File: config.mk
export PLATFORM = asap7
export DESIGN_NAME = rx_lane_arbiter
export DESIGN_NICKNAME = d
export VERILOG_FILES = /design/src/rtl/rx_lane_arbiter.sv
export SDC_FILE = /design/constraint.sdc
export NUM_CORES = 1
export LEC_CHECK = 0
export BUFFER_PORTS_ARGS = -buffer_cell BUFx2_ASAP7_75t_R
export CORE_ASPECT_RATIO = 1.2
export CORE_MARGIN = 2.5
export CORE_UTILIZATION = 35
export CORNER = BC
export DETAILED_ROUTE_END_ITERATION = 16
export PLACE_DENSITY = 0.65
export SLEW_MARGIN = 40
export SYNTH_ARGS = -nofsm -noshare
export SYNTH_HDL_FRONTEND = slang
export SYNTH_SLANG_ARGS = --single-unit
File: constraint.sdc
# times in ps, capacitances in fF
create_clock -name clk_f -period 270 [get_ports clk_f]
set_input_delay 13.5 -clock clk_f [delete_from_list [all_inputs] [get_ports clk_f]]
set_output_delay 13.5 -clock clk_f [all_outputs]
set_load 3 [all_outputs]
File: src/rtl/rx_lane_arbiter.sv
// rx_lane_arbiter
//
// Merges the four PHY receive byte lanes into one valid/ready byte stream.
// Each lane has a one-byte holding register. A round-robin pointer picks the
// next full lane whenever the registered output slot is free. Lanes that
// deliver a byte into an occupied, non-granted holding register raise a
// sticky overflow flag. Idle symbols can optionally be discarded on capture.
//
// Ports:
//   clk_f              block clock, rising edge
//   reset              synchronous active-high reset
//   data_rx0..3        lane bytes
//   valid_rx0..3       per-lane one-cycle byte qualifiers
//   ready_out          downstream accepts data_arb this cycle
//   data_arb           merged output byte (registered)
//   valid_arb          data_arb/lane_arb valid (registered)
//   lane_arb           source lane of data_arb (registered)
//   overflow           sticky per-lane overflow flags, cleared only by reset
//   busy               any holding register full or output valid
module rx_lane_arbiter #(
    parameter int unsigned       DATA_W    = 8,
    parameter bit                DROP_IDLE = 1'b1,
    parameter logic [DATA_W-1:0] IDLE_BYTE = 8'h7C
) (
    input  logic              clk_f,
    input  logic              reset,
    input  logic [DATA_W-1:0] data_rx0,
    input  logic [DATA_W-1:0] data_rx1,
    input  logic [DATA_W-1:0] data_rx2,
    input  logic [DATA_W-1:0] data_rx3,
    input  logic              valid_rx0,
    input  logic              valid_rx1,
    input  logic              valid_rx2,
    input  logic              valid_rx3,
    input  logic              ready_out,
    output logic [DATA_W-1:0] data_arb,
    output logic              valid_arb,
    output logic [1:0]        lane_arb,
    output logic [3:0]        overflow,
    output logic              busy
);

    logic [DATA_W-1:0] lane_data [4];
    logic [3:0]        lane_valid;

    assign lane_data[0] = data_rx0;
    assign lane_data[1] = data_rx1;
    assign lane_data[2] = data_rx2;
    assign lane_data[3] = data_rx3;
    assign lane_valid   = {valid_rx3, valid_rx2, valid_rx1, valid_rx0};

    logic [DATA_W-1:0] hold_data_q [4];
    logic [DATA_W-1:0] hold_data_d [4];
    logic [3:0]        hold_full_q, hold_full_d;
    logic [1:0]        ptr_q, ptr_d;
    logic [DATA_W-1:0] data_q, data_d;
    logic              valid_q, valid_d;
    logic [1:0]        lane_q, lane_d;
    logic [3:0]        ovf_q, ovf_d;

    logic              slot_free;
    logic              grant_vld;
    logic [1:0]        grant_idx;
    logic [3:0]        cand;

    assign slot_free = !valid_q || ready_out;

    // Candidate bytes: valid and, when idle dropping is enabled, not idle.
    always_comb begin
        cand = '0;
        for (int i = 0; i < 4; i++) begin
            cand[i] = lane_valid[i] && (!DROP_IDLE || (lane_data[i] != IDLE_BYTE));
        end
    end

    // First full lane at or after ptr, wrapping modulo 4.
    always_comb begin
        logic [1:0] idx;
        idx       = '0;
        grant_vld = 1'b0;
        grant_idx = ptr_q;
        if (slot_free) begin
            for (int k = 0; k < 4; k++) begin
                idx = ptr_q + 2'(k);
                if (!grant_vld && hold_full_q[idx]) begin
                    grant_vld = 1'b1;
                    grant_idx = idx;
                end
            end
        end
    end

    always_comb begin
        hold_full_d = hold_full_q;
        ptr_d       = ptr_q;
        data_d      = data_q;
        valid_d     = valid_q;
        lane_d      = lane_q;
        ovf_d       = ovf_q;
        for (int i = 0; i < 4; i++) begin
            hold_data_d[i] = hold_data_q[i];
        end

        if (grant_vld) begin
            data_d                 = hold_data_q[grant_idx];
            lane_d                 = grant_idx;
            valid_d                = 1'b1;
            hold_full_d[grant_idx] = 1'b0;
            ptr_d                  = grant_idx + 2'd1;
        end else if (slot_free) begin
            valid_d = 1'b0;
        end

        // A lane being granted this edge can accept a refill in the same edge.
        for (int i = 0; i < 4; i++) begin
            if (cand[i]) begin
                if (!hold_full_q[i] || (grant_vld && (grant_idx == 2'(i)))) begin
                    hold_data_d[i] = lane_data[i];
                    hold_full_d[i] = 1'b1;
                end else begin
                    ovf_d[i] = 1'b1;
                end
            end
        end
    end

    always_ff @(posedge clk_f) begin
        if (reset) begin
            hold_full_q <= '0;
            ptr_q       <= '0;
            data_q      <= '0;
            valid_q     <= 1'b0;
            lane_q      <= '0;
            ovf_q       <= '0;
            for (int i = 0; i < 4; i++) begin
                hold_data_q[i] <= '0;
            end
        end else begin
            hold_full_q <= hold_full_d;
            ptr_q       <= ptr_d;
            data_q      <= data_d;
            valid_q     <= valid_d;
            lane_q      <= lane_d;
            ovf_q       <= ovf_d;
            for (int i = 0; i < 4; i++) begin
                hold_data_q[i] <= hold_data_d[i];
            end
        end
    end

    assign data_arb  = data_q;
    assign valid_arb = valid_q;
    assign lane_arb  = lane_q;
    assign overflow  = ovf_q;
    assign busy      = (|hold_full_q) | valid_q;

endmodule

==> impl_metrics.json, run 1 <==
{
  "drv_cap": 0,
  "worstSetupEndpointType": "flip-flop",
  "dr.pass1.iters": 3,
  "slew_viol_final": 0,
  "grt-ovfl-total": 0,
  "dr_total_vias": 3421,
  "final_common_cell": "BUFx2",
  "gr-usage-m2": 0.0887,
  "synth_compound_area_frac": 0.306,
  "r2r_start": "hold_full_q[1]$_SDFF_PP0_",
  "grt_start_max_net_pins": 29,
  "yosysSeqAreaShare": 0.370,
  "synth_comb_area_leader": "compound AO/OA/AOI/OAI gates",
  "io_buffer_count": 54,
  "yosysUniqueCellTypes": 34,
  "cts.path.max_buffers": 2,
  "min_from": "ready_out",
  "ios": 55,
  "core.rowCount": 43,
  "m3_usage": 0.106,
  "grt_pass1_wl_um": 1590,
  "synth_cells": 327,
  "crit_arrival_ps": 297,
  "synth-seq-cells": 53,
  "drtIter0Drc": 69,
  "rsz0062_at_grt": "no",
  "seqCellArea_sq_um": 15.5,
  "nFillCells": 609,
  "hold_class": "in -> reg",
  "wl_per_cell_um": 1.88,
  "dp.final_hpwl_um": 778,
  "synth_adder_area_share": 0,
  "worstMarginPinSlew_ps": 88.0,
  "die_h_um": 17.0,
  "die_area_sq_um": 254,
  "grt_pass1_vias": 3274,
  "drcViolationCount": 0,
  "worst-setup-path-type": "reg -> reg",
  "coreArea_sq_um": 115,
  "cts_inserted_buffers": 5,
  "critPathMaxFanout": 9,
  "htree_num_levels": 2,
  "skew_ps": 3.29,
  "period_needed_ps": 258,
  "clk_latency_ps": 44,
  "post-place-ws_ps": 6.11,
  "required_ps": 309,
  "syn_area_per_cell_sq_um": 0.128,
  "nets": 494,
  "area_growth_pct": 28.8,
  "setup_violations": 0,
  "layout-drive-gt1-share": 0.443,
  "busiest_layer": "M3",
  "fin_setup_tns_ps": 0,
  "m4_usage": 0.0145,
  "maxSlewHeadroom": 0.725,
  "grt_use_total": 0.0478,
  "vias_per_cell": 6.34,
  "status": "finished clean",
  "cts_tree": "built",
  "max_clock_freq_ghz": 3.87,
  "globalplace.congestion": 0.547,
  "numClockSinks": 53,
  "power_leakage_nw": 30.6,
  "hold_viol": 0,
  "n_antenna_cell": 0,
  "finalWirelength_um": 1020,
  "die_w_um": 15.0,
  "power_density_nw_per_um2": 24700,
  "syn-num-nets": 366,
  "irDropWorstVdd_v": 0.00596,
  "syn_area_sq_um": 41.7,
  "min_period_over_period": 0.957,
  "synthXorXnorAreaFrac": 0.00384,
  "final_cell_mix": "BUFx2, INVx1, DFFHQNx1",
  "initial_utilization": 0.364,
  "cts-root-buf": "BUFx4",
  "ant_nets": 0,
  "multi_input_area_sq_um": 22.4,
  "setup_slack_ps": 11.7,
  "start_kind": "flip-flop",
  "crit_start": "hold_full_q[1]$_SDFF_PP0_",
  "yosys.area_share.simple": 0.227,
  "clkTransAtPathRegs_ps": 21,
  "ys_warn_count": 1
}
-- per-stage QoR --
step	instance area [sq um]	hold slack (ps)	utilization	std cells	power (W)
finish	53.7	0.759	0.468	540	0.00133
global route	53.7	0.235	0.468	540	0.00138
CTS	53.7	0.205	0.468	540	0.00133
detailed placement	48.1	29.0	0.419	467	0.00116
global placement	48.1	29.3	0.419	467	0.00116
floorplan	41.7	15.9	-	327	0.00104
-- registers in the layout (all words and copies together) (netlist names) --
register / count
ptr_q: 2
hold_full_q: 4
hold_data_q: 32
overflow: 4
valid_arb: 1
data_arb: 8
lane_arb: 2
-- cells by family (layout without fill, tap and decap cells) --
group | Yosys count | count (layout)
xor+xnor | 1 | 1
buf+inv | 70 | 197
flops | 53 | 53
compound gates | 108 | 108
simple gates | 95 | 95
-- timing repair --
item                                   4_1_cts  5_1_grt
endpoints found under the hold margin       39        0
setup buffers                                0        0
gates resized for setup                      0        1
hold buffers                                67        0
setup endpoints to repair                    0        3
-- Yosys cell counts --
cell,count,area [sq um]
OAI21x1,5,0.583
OA31x2,3,0.656
BUFx4f,1,0.117
AOI221x1,7,1.43
AND3x1,4,0.350
AOI211x1,2,0.350
DFFHQNx1,53,15.5
OR4x1,4,0.408
OA211x2,7,0.816
BUFx6f,3,0.437
OR5x1,1,0.117
NOR3x1,8,1.28
AND2x2,21,1.84
NAND2x1,10,0.875
INVx2,1,0.0583
NAND3x2,1,0.292
OR3x1,12,1.05
NOR2x1,14,1.22
XNOR2x2,1,0.160
NAND3x1,2,0.321
AO21x2,1,0.102
OA33x2,1,0.146
OR2x2,8,0.700
AO211x2,1,0.233
AND5x1,1,0.117
AO32x1,21,2.45
INVx1,53,2.32
AOI21x1,4,0.467
OA21x2,12,1.22
BUFx3,3,0.262
AO21x1,36,3.15
OAI22x1,8,1.17
AND4x1,9,0.919
BUFx2,9,0.656
-- routing by layer --
metal / vias up / share of wire / wire (um)
M7: - / 0 / 0
M6: 0 / 0 / 0
M5: 0 / 0.060 / 61
M4: 39 / 0.063 / 64
M3: 122 / 0.52 / 533
M2: 1850 / 0.35 / 358
M1: 1410 / - / -
-- layout make-up --
| type | count | area share |
|---|---|---|
| Multi-Input combinational cell | 204 | 0.417 |
| Tap cell | 86 | 0.0467 |
| Sequential cell | 53 | 0.288 |
| Inverter | 54 | 0.0442 |
| Timing Repair Buffer | 137 | 0.190 |
| Clock buffer | 6 | 0.0138 |
-- worst paths after layout --
kind | cells past startpoint | slack (ps) | end
setup reg to reg | 8 | 12 | overflow[3]$_SDFFE_PP0P_
setup / recovery | 8 | 12 | overflow[3]$_SDFFE_PP0P_
hold reg to reg | 1 | 36 | overflow[1]$_SDFFE_PP0P_
hold / removal | 4 | 0.8 | valid_arb$_SDFFE_PP0P_
-- power by group --
group / switching [W] / total (W) / internal, W
clock: 0.0000904 / 0.000160 / 0.0000699
sequential: 0.0000577 / 0.000468 / 0.000411
combinational: 0.000359 / 0.000701 / 0.000342
total: 0.000508 / 0.00133 / 0.000822
-- critical path: stages, from the launching register on --
cell      delay, ps
DFFHQNx1         59
INVx2            19
OR5x1            34
AND5x1           23
AO21x2           27
OA211x2          34
OR2x2            26
OAI22x1          12
BUFx2            15
Note: power is estimated with default switching activity, not from simulation.
==> inputs of run 2 (changes only) <==
--- a/config.mk
+++ b/config.mk
@@ -10,8 +10,9 @@
 export CORE_MARGIN = 2.5
 export CORE_UTILIZATION = 35
 export CORNER = BC
+export CTS_CLUSTER_DIAMETER = 40
 export DETAILED_ROUTE_END_ITERATION = 16
-export PLACE_DENSITY = 0.65
+export PLACE_DENSITY = 0.67
 export SLEW_MARGIN = 40
 export SYNTH_ARGS = -nofsm -noshare
 export SYNTH_HDL_FRONTEND = slang
==> constraint.sdc (replaced) <==
# times in ps, capacitances in fF
create_clock -name clk_f -period 210 [get_ports clk_f]
set_input_delay 10.5 -clock clk_f [delete_from_list [all_inputs] [get_ports clk_f]]
set_output_delay 10.5 -clock clk_f [all_outputs]
set_load 3 [all_outputs]
==> run 2 against run 1 <==
Effect of this change: the run now ends with negative setup slack unresolved; combinational power up 60%; count of clock-buffer cells in the layout is 2 higher; non-clock buffer count rose by 48; utilization rose by 5.4 points; clock power is 20% higher; highest routed layer unchanged; final cell count is 9.4% higher; register-to-register slack got worse by 38 ps; largest cell class unchanged; clock skew up 0.11 ps; critical path depth stayed put; largest power group unchanged; sequential share of layout area is 3.0 points lower; design area up 11%.
==> impl_metrics.json, run 2 (synthesized netlist as in run 1, its figures left out) <==
{
  "whs_ps": 2.27,
  "skew_ps": 3.40,
  "vias_per_cell": 6.18,
  "crit_arrival_ps": 272,
  "worst-setup-path-type": "reg -> reg",
  "regMostFlops": "hold_data_q",
  "ios": 55,
  "final_cell_mix": "BUFx2, DFFHQNx1, INVx1",
  "dr.pass1.iters": 4,
  "area_growth_pct": 43.6,
  "irDropWorstVdd_v": 0.0123,
  "setup_slack_ps": -26.2,
  "critPathMaxFanout": 8,
  "grt_start_max_net_pins": 38,
  "layout-drive-gt1-share": 0.521,
  "clkTransAtPathRegs_ps": 21,
  "drtIter0Drc": 49,
  "nFillCells": 574,
  "die_h_um": 17.0,
  "globalplace.congestion": 0.559,
  "cts-root-buf": "BUFx4",
  "htree_num_levels": 2,
  "worstMarginPinSlew_ps": 76.2,
  "grt-ovfl-total": 0,
  "hold_class": "in -> reg",
  "coreArea_sq_um": 115,
  "finalWirelength_um": 1100,
  "maxSlewHeadroom": 0.762,
  "nets": 543,
  "worstPathCellList": "BUFx6f -> OR3x1 -> OA31x2 -> AND5x2 -> AO21x2 -> OA211x2 -> OAI22x1 -> AO32x1",
  "ant_nets": 0,
  "cts_tree": "built",
  "cts.path.max_buffers": 2,
  "placedCellCount": 494,
  "min_period_over_period": 1.12,
  "power_density_nw_per_um2": 31600,
  "dp.final_hpwl_um": 806,
  "grt_use_total": 0.0527,
  "violations": "negative setup slack",
  "setup_violations": 45,
  "required_ps": 245,
  "rsz0062_at_grt": "yes",
  "status": "complete, but fails checks",
  "clk_latency_ps": 44,
  "drv_cap": 0,
  "grt_pass1_vias": 3598,
  "critPathTopFamily": "compound AO/OA/AOI/OAI gates",
  "stdcell_count": 591,
  "period_needed_ps": 236,
  "fin_setup_tns_ps": -879,
  "crit_buf_inv": 1,
  "die_area_sq_um": 254,
  "crit_slowest_cell": "DFFHQNx1",
  "critPathMaxStageDelay_ps": 43,
  "n_antenna_cell": 0,
  "largest_reg_flops": 32,
  "start_kind": "flip-flop",
  "core.rowCount": 43,
  "die_w_um": 15.0,
  "initial_utilization": 0.364,
  "worstSetupEndpointType": "flip-flop",
  "drcViolationCount": 0,
  "max_clock_freq_ghz": 4.23,
  "final_common_cell": "BUFx2",
  "hold_viol": 0,
  "post-place-ws_ps": -34.7,
  "dr_total_vias": 3654,
  "grt_pass1_wl_um": 1760,
  "power_leakage_nw": 36.8,
  "numClockSinks": 53,
  "cts_inserted_buffers": 5,
  "slew_viol_final": 0,
  "wl_per_cell_um": 1.86,
  "io_buffer_count": 54
}
==> run 2: area by class of cell <==
class / instances / area [sq um] / share of cell area
clock buffer: 8 / 0.729 / 0.0122
inverter: 54 / 2.43 / 0.0406
multi-input combinational: 205 / 23.3 / 0.389
timing repair buffer: 185 / 15.4 / 0.258
tap: 86 / 2.51 / 0.0419
sequential: 53 / 15.5 / 0.258
==> run 2: what timing repair did <==
item | 4_1_cts | 5_1_grt
pin swaps | 44 | 16
gates resized for setup | 21 | 8
endpoints found under the hold margin | 41 | 0
hold buffers | 70 | 0
endpoints found under the setup margin | 48 | 51
cloned | 2 | 0
setup buffers | 13 | 4
==> run 2: worst paths after layout <==
path	startpoint	endpoint	slack [ps]	cells after the start
worst max-delay path	hold_full_q[2]$_SDFF_PP0_	hold_data_q[3][6]$_SDFFCE_PN0P_	-26	8
worst min-delay path	data_rx2[7]	hold_data_q[2][7]$_SDFFCE_PN0P_	2	5
worst max register to register	hold_full_q[2]$_SDFF_PP0_	hold_data_q[3][6]$_SDFFCE_PN0P_	-26	8
worst min register to register	overflow[3]$_SDFFE_PP0P_	overflow[3]$_SDFFE_PP0P_	36	1
==> run 2: worst reg2reg max path: cells and delay by family (launching register included) <==
family / cells / stage delay [ps]
compound gates: 5 / 119
buf+inv: 1 / 20
flops: 1 / 43
simple gates: 2 / 46
==> run 2: layer usage <==
layer | routed length, um | GRT usage | vias to the layer above
M1 | - | - | 1510
M2 | 367 | 0.0978 | 1934
M3 | 592 | 0.119 | 162
M4 | 75 | 0.0145 | 48
M5 | 61 | 0.0218 | 0
M6 | 0 | 0 | 0
M7 | 0 | 0 | -
==> run 2: per-stage QoR <==
step	utilization	total power [W]	area, sq um
after floorplan	-	0.00135	42.2
after global placement	0.446	0.00158	51.2
after detailed placement	0.446	0.00158	51.2
after CTS	0.516	0.00188	59.2
after global routing	0.522	0.00196	59.9
final	0.522	0.00190	59.9
==> run 2: power breakdown <==
group	switching, W	leakage, nW	internal [W]
sequential	0.0000542	8.58	0.000528
combinational	0.000535	27.7	0.000587
clock	0.000116	0.511	0.0000758
==> inputs of run 3 (changes only) <==
--- a/config.mk
+++ b/config.mk
@@ -6,13 +6,15 @@
 export NUM_CORES = 1
 export LEC_CHECK = 0
 export BUFFER_PORTS_ARGS = -buffer_cell BUFx2_ASAP7_75t_R
+export CELL_PAD_IN_SITES_DETAIL_PLACEMENT = 0
+export CELL_PAD_IN_SITES_GLOBAL_PLACEMENT = 1
 export CORE_ASPECT_RATIO = 1.2
 export CORE_MARGIN = 2.5
 export CORE_UTILIZATION = 35
 export CORNER = BC
 export CTS_CLUSTER_DIAMETER = 40
 export DETAILED_ROUTE_END_ITERATION = 16
-export PLACE_DENSITY = 0.67
+export PLACE_DENSITY = 0.79
 export SLEW_MARGIN = 40
 export SYNTH_ARGS = -nofsm -noshare
 export SYNTH_HDL_FRONTEND = slang
==> run 3 against run 2 <==
Effect of this change: the run still ends with negative setup slack unresolved; largest power group unchanged; non-clock buffer count decreased by 7; clock skew decreased by 0.43 ps; clock power increased by 66%; register-to-register slack improved by 2 ps; critical path type unchanged; critical path depth increased by 1; first-iteration DRC count increased by 67%; count of clock-buffer cells in the layout unchanged.
==> impl_metrics.json, run 3 (synthesized netlist as in run 1, its figures left out) <==
{
  "dr_total_vias": 3591,
  "grt-ovfl-total": 0,
  "wl_m3_um": 549,
  "n_antenna_cell": 0,
  "vias_per_cell": 6.15,
  "ant_nets": 0,
  "wl_per_cell_um": 1.83,
  "cts-root-buf": "BUFx4",
  "slew_viol_final": 0,
  "die_h_um": 17.0,
  "power_density_nw_per_um2": 34500,
  "nFillCells": 594,
  "globalplace.congestion": 0.551,
  "multi_input_area_sq_um": 23.3,
  "finalWirelength_um": 1070,
  "min_period_over_period": 1.12,
  "initial_utilization": 0.364,
  "fin_setup_tns_ps": -913,
  "fin_area_sq_um": 59.6,
  "nets": 536,
  "numClockSinks": 53,
  "final_common_cell": "BUFx2",
  "io_buffer_count": 54,
  "grt_pass1_wl_um": 1720,
  "cts_tree": "built",
  "cts.path.max_buffers": 2,
  "layout-drive-gt1-share": 0.506,
  "violations": "negative setup slack",
  "largest_reg_flops": 32,
  "crit_arrival_ps": 272,
  "setup_slack_ps": -24.7,
  "area_growth_pct": 42.8,
  "dr.pass1.iters": 4,
  "critPathMaxStageDelay_ps": 48,
  "drt-m2-wl_um": 382,
  "drcViolationCount": 0,
  "skew_ps": 2.98,
  "wl_m4_um": 82,
  "worstPathCellList": "BUFx6f -> NAND3x2 -> BUFx3 -> OR4x1 -> OA21x2 -> AO32x1 -> OA211x2 -> NOR2x2 -> AO21x1",
  "htree_num_levels": 2,
  "cts_inserted_buffers": 5,
  "start_kind": "flip-flop",
  "finish.utilization": 0.519,
  "setup_violations": 50,
  "final_cell_mix": "BUFx2, INVx1, DFFHQNx1",
  "worst-setup-path-type": "reg -> reg",
  "seqCellArea_sq_um": 15.5,
  "worstMarginPinSlew_ps": 74.1,
  "status": "complete, but fails checks",
  "max_clock_freq_ghz": 4.26,
  "ios": 55,
  "core.rowCount": 43,
  "grt_pass1_vias": 3527,
  "hold_class": "in -> reg",
  "period_needed_ps": 235,
  "regMostFlops": "hold_data_q",
  "coreArea_sq_um": 115,
  "die_area_sq_um": 254,
  "clk_latency_ps": 45,
  "irDropWorstVdd_v": 0.0119,
  "grt_start_max_net_pins": 38,
  "crit_slowest_cell": "DFFHQNx2",
  "dpl-instance-area_sq_um": 51.2,
  "required_ps": 247,
  "hold_viol": 0,
  "holdPathStages": 5,
  "critPathMaxFanout": 8,
  "rsz0062_at_grt": "yes",
  "die_w_um": 15.0,
  "ff2ff_path_depth": 9,
  "power_leakage_nw": 36.6,
  "maxSlewHeadroom": 0.768,
  "worstSetupEndpointType": "flip-flop",
  "clkTransAtPathRegs_ps": 23,
  "grt_use_total": 0.0513,
  "post-place-ws_ps": -28.5,
  "drtIter0Drc": 82,
  "drv_cap": 0,
  "dp.final_hpwl_um": 804
}
[run 3: changes by cell type in the layout (fill, tap and decap cells not counted), moves of 4 or more]
cell | before | now
AND2x2 | 20 | 16
AND2x4 | 1 | 5
BUFx3 | 44 | 40
BUFx6f | 18 | 12
[run 3: path summary, 6_finish.rpt]
check | slack (ps) | endpoint | startpoint
min reg2reg | 36 | overflow[3]$_SDFFE_PP0P_ | overflow[3]$_SDFFE_PP0P_
max | -25 | hold_data_q[2][2]$_SDFFCE_PN0P_ | hold_full_q[0]$_SDFF_PP0_
max reg2reg | -25 | hold_data_q[2][2]$_SDFFCE_PN0P_ | hold_full_q[0]$_SDFF_PP0_
min | 0.7 | hold_data_q[2][7]$_SDFFCE_PN0P_ | data_rx2[7]
[run 3: what timing repair did]
item	in CTS	in global routing
pin swaps	25	8
endpoints found under the setup margin	48	51
hold endpoints to repair	41	1
gates resized for setup	12	11
setup buffers	5	2
hold buffers	71	1
gates cloned	2	1
[run 3: area by class of cell]
cell class              instances  area share
repair buffers                178       0.243
flip-flops and latches         53       0.260
multi-input cells             205       0.390
well taps                      86      0.0421
clock buffers                   8      0.0245
inverters                      54      0.0404
[run 3: metal layers]
layer | share of wire | global-route usage | vias up
M1 | - | - | 1498
M3 | 0.51 | 0.112 | 151
M4 | 0.077 | 0.0184 | 41
M2 | 0.36 | 0.0971 | 1901
M6 | 0 | 0 | 0
M7 | 0 | 0 | -
M5 | 0.052 | 0.0207 | 0
[run 3: metrics by stage]
stage	hold slack, ps	cells	total power (W)
finish	0.650	584	0.00206
global route	1.00	584	0.00213
CTS	0.0942	580	0.00199
detailed placement	26.6	494	0.00159
global placement	26.9	494	0.00158
floorplan	12.9	327	0.00135
[run 3: critical path, delay by kind of cell, from the launching register on]
kind / cells / cell delay, ps
AO/OA/AOI/OAI: 4 / 89
buffers and inverters: 2 / 32
flip-flops: 1 / 48
AND/OR/NAND/NOR: 3 / 53
[run 3: power by group]
part	leakage (nW)	switching [W]	internal [W]
sequential	8.62	0.0000588	0.000528
clock	1.34	0.000129	0.000190
combinational	26.6	0.000532	0.000617
total	36.6	0.000720	0.00134
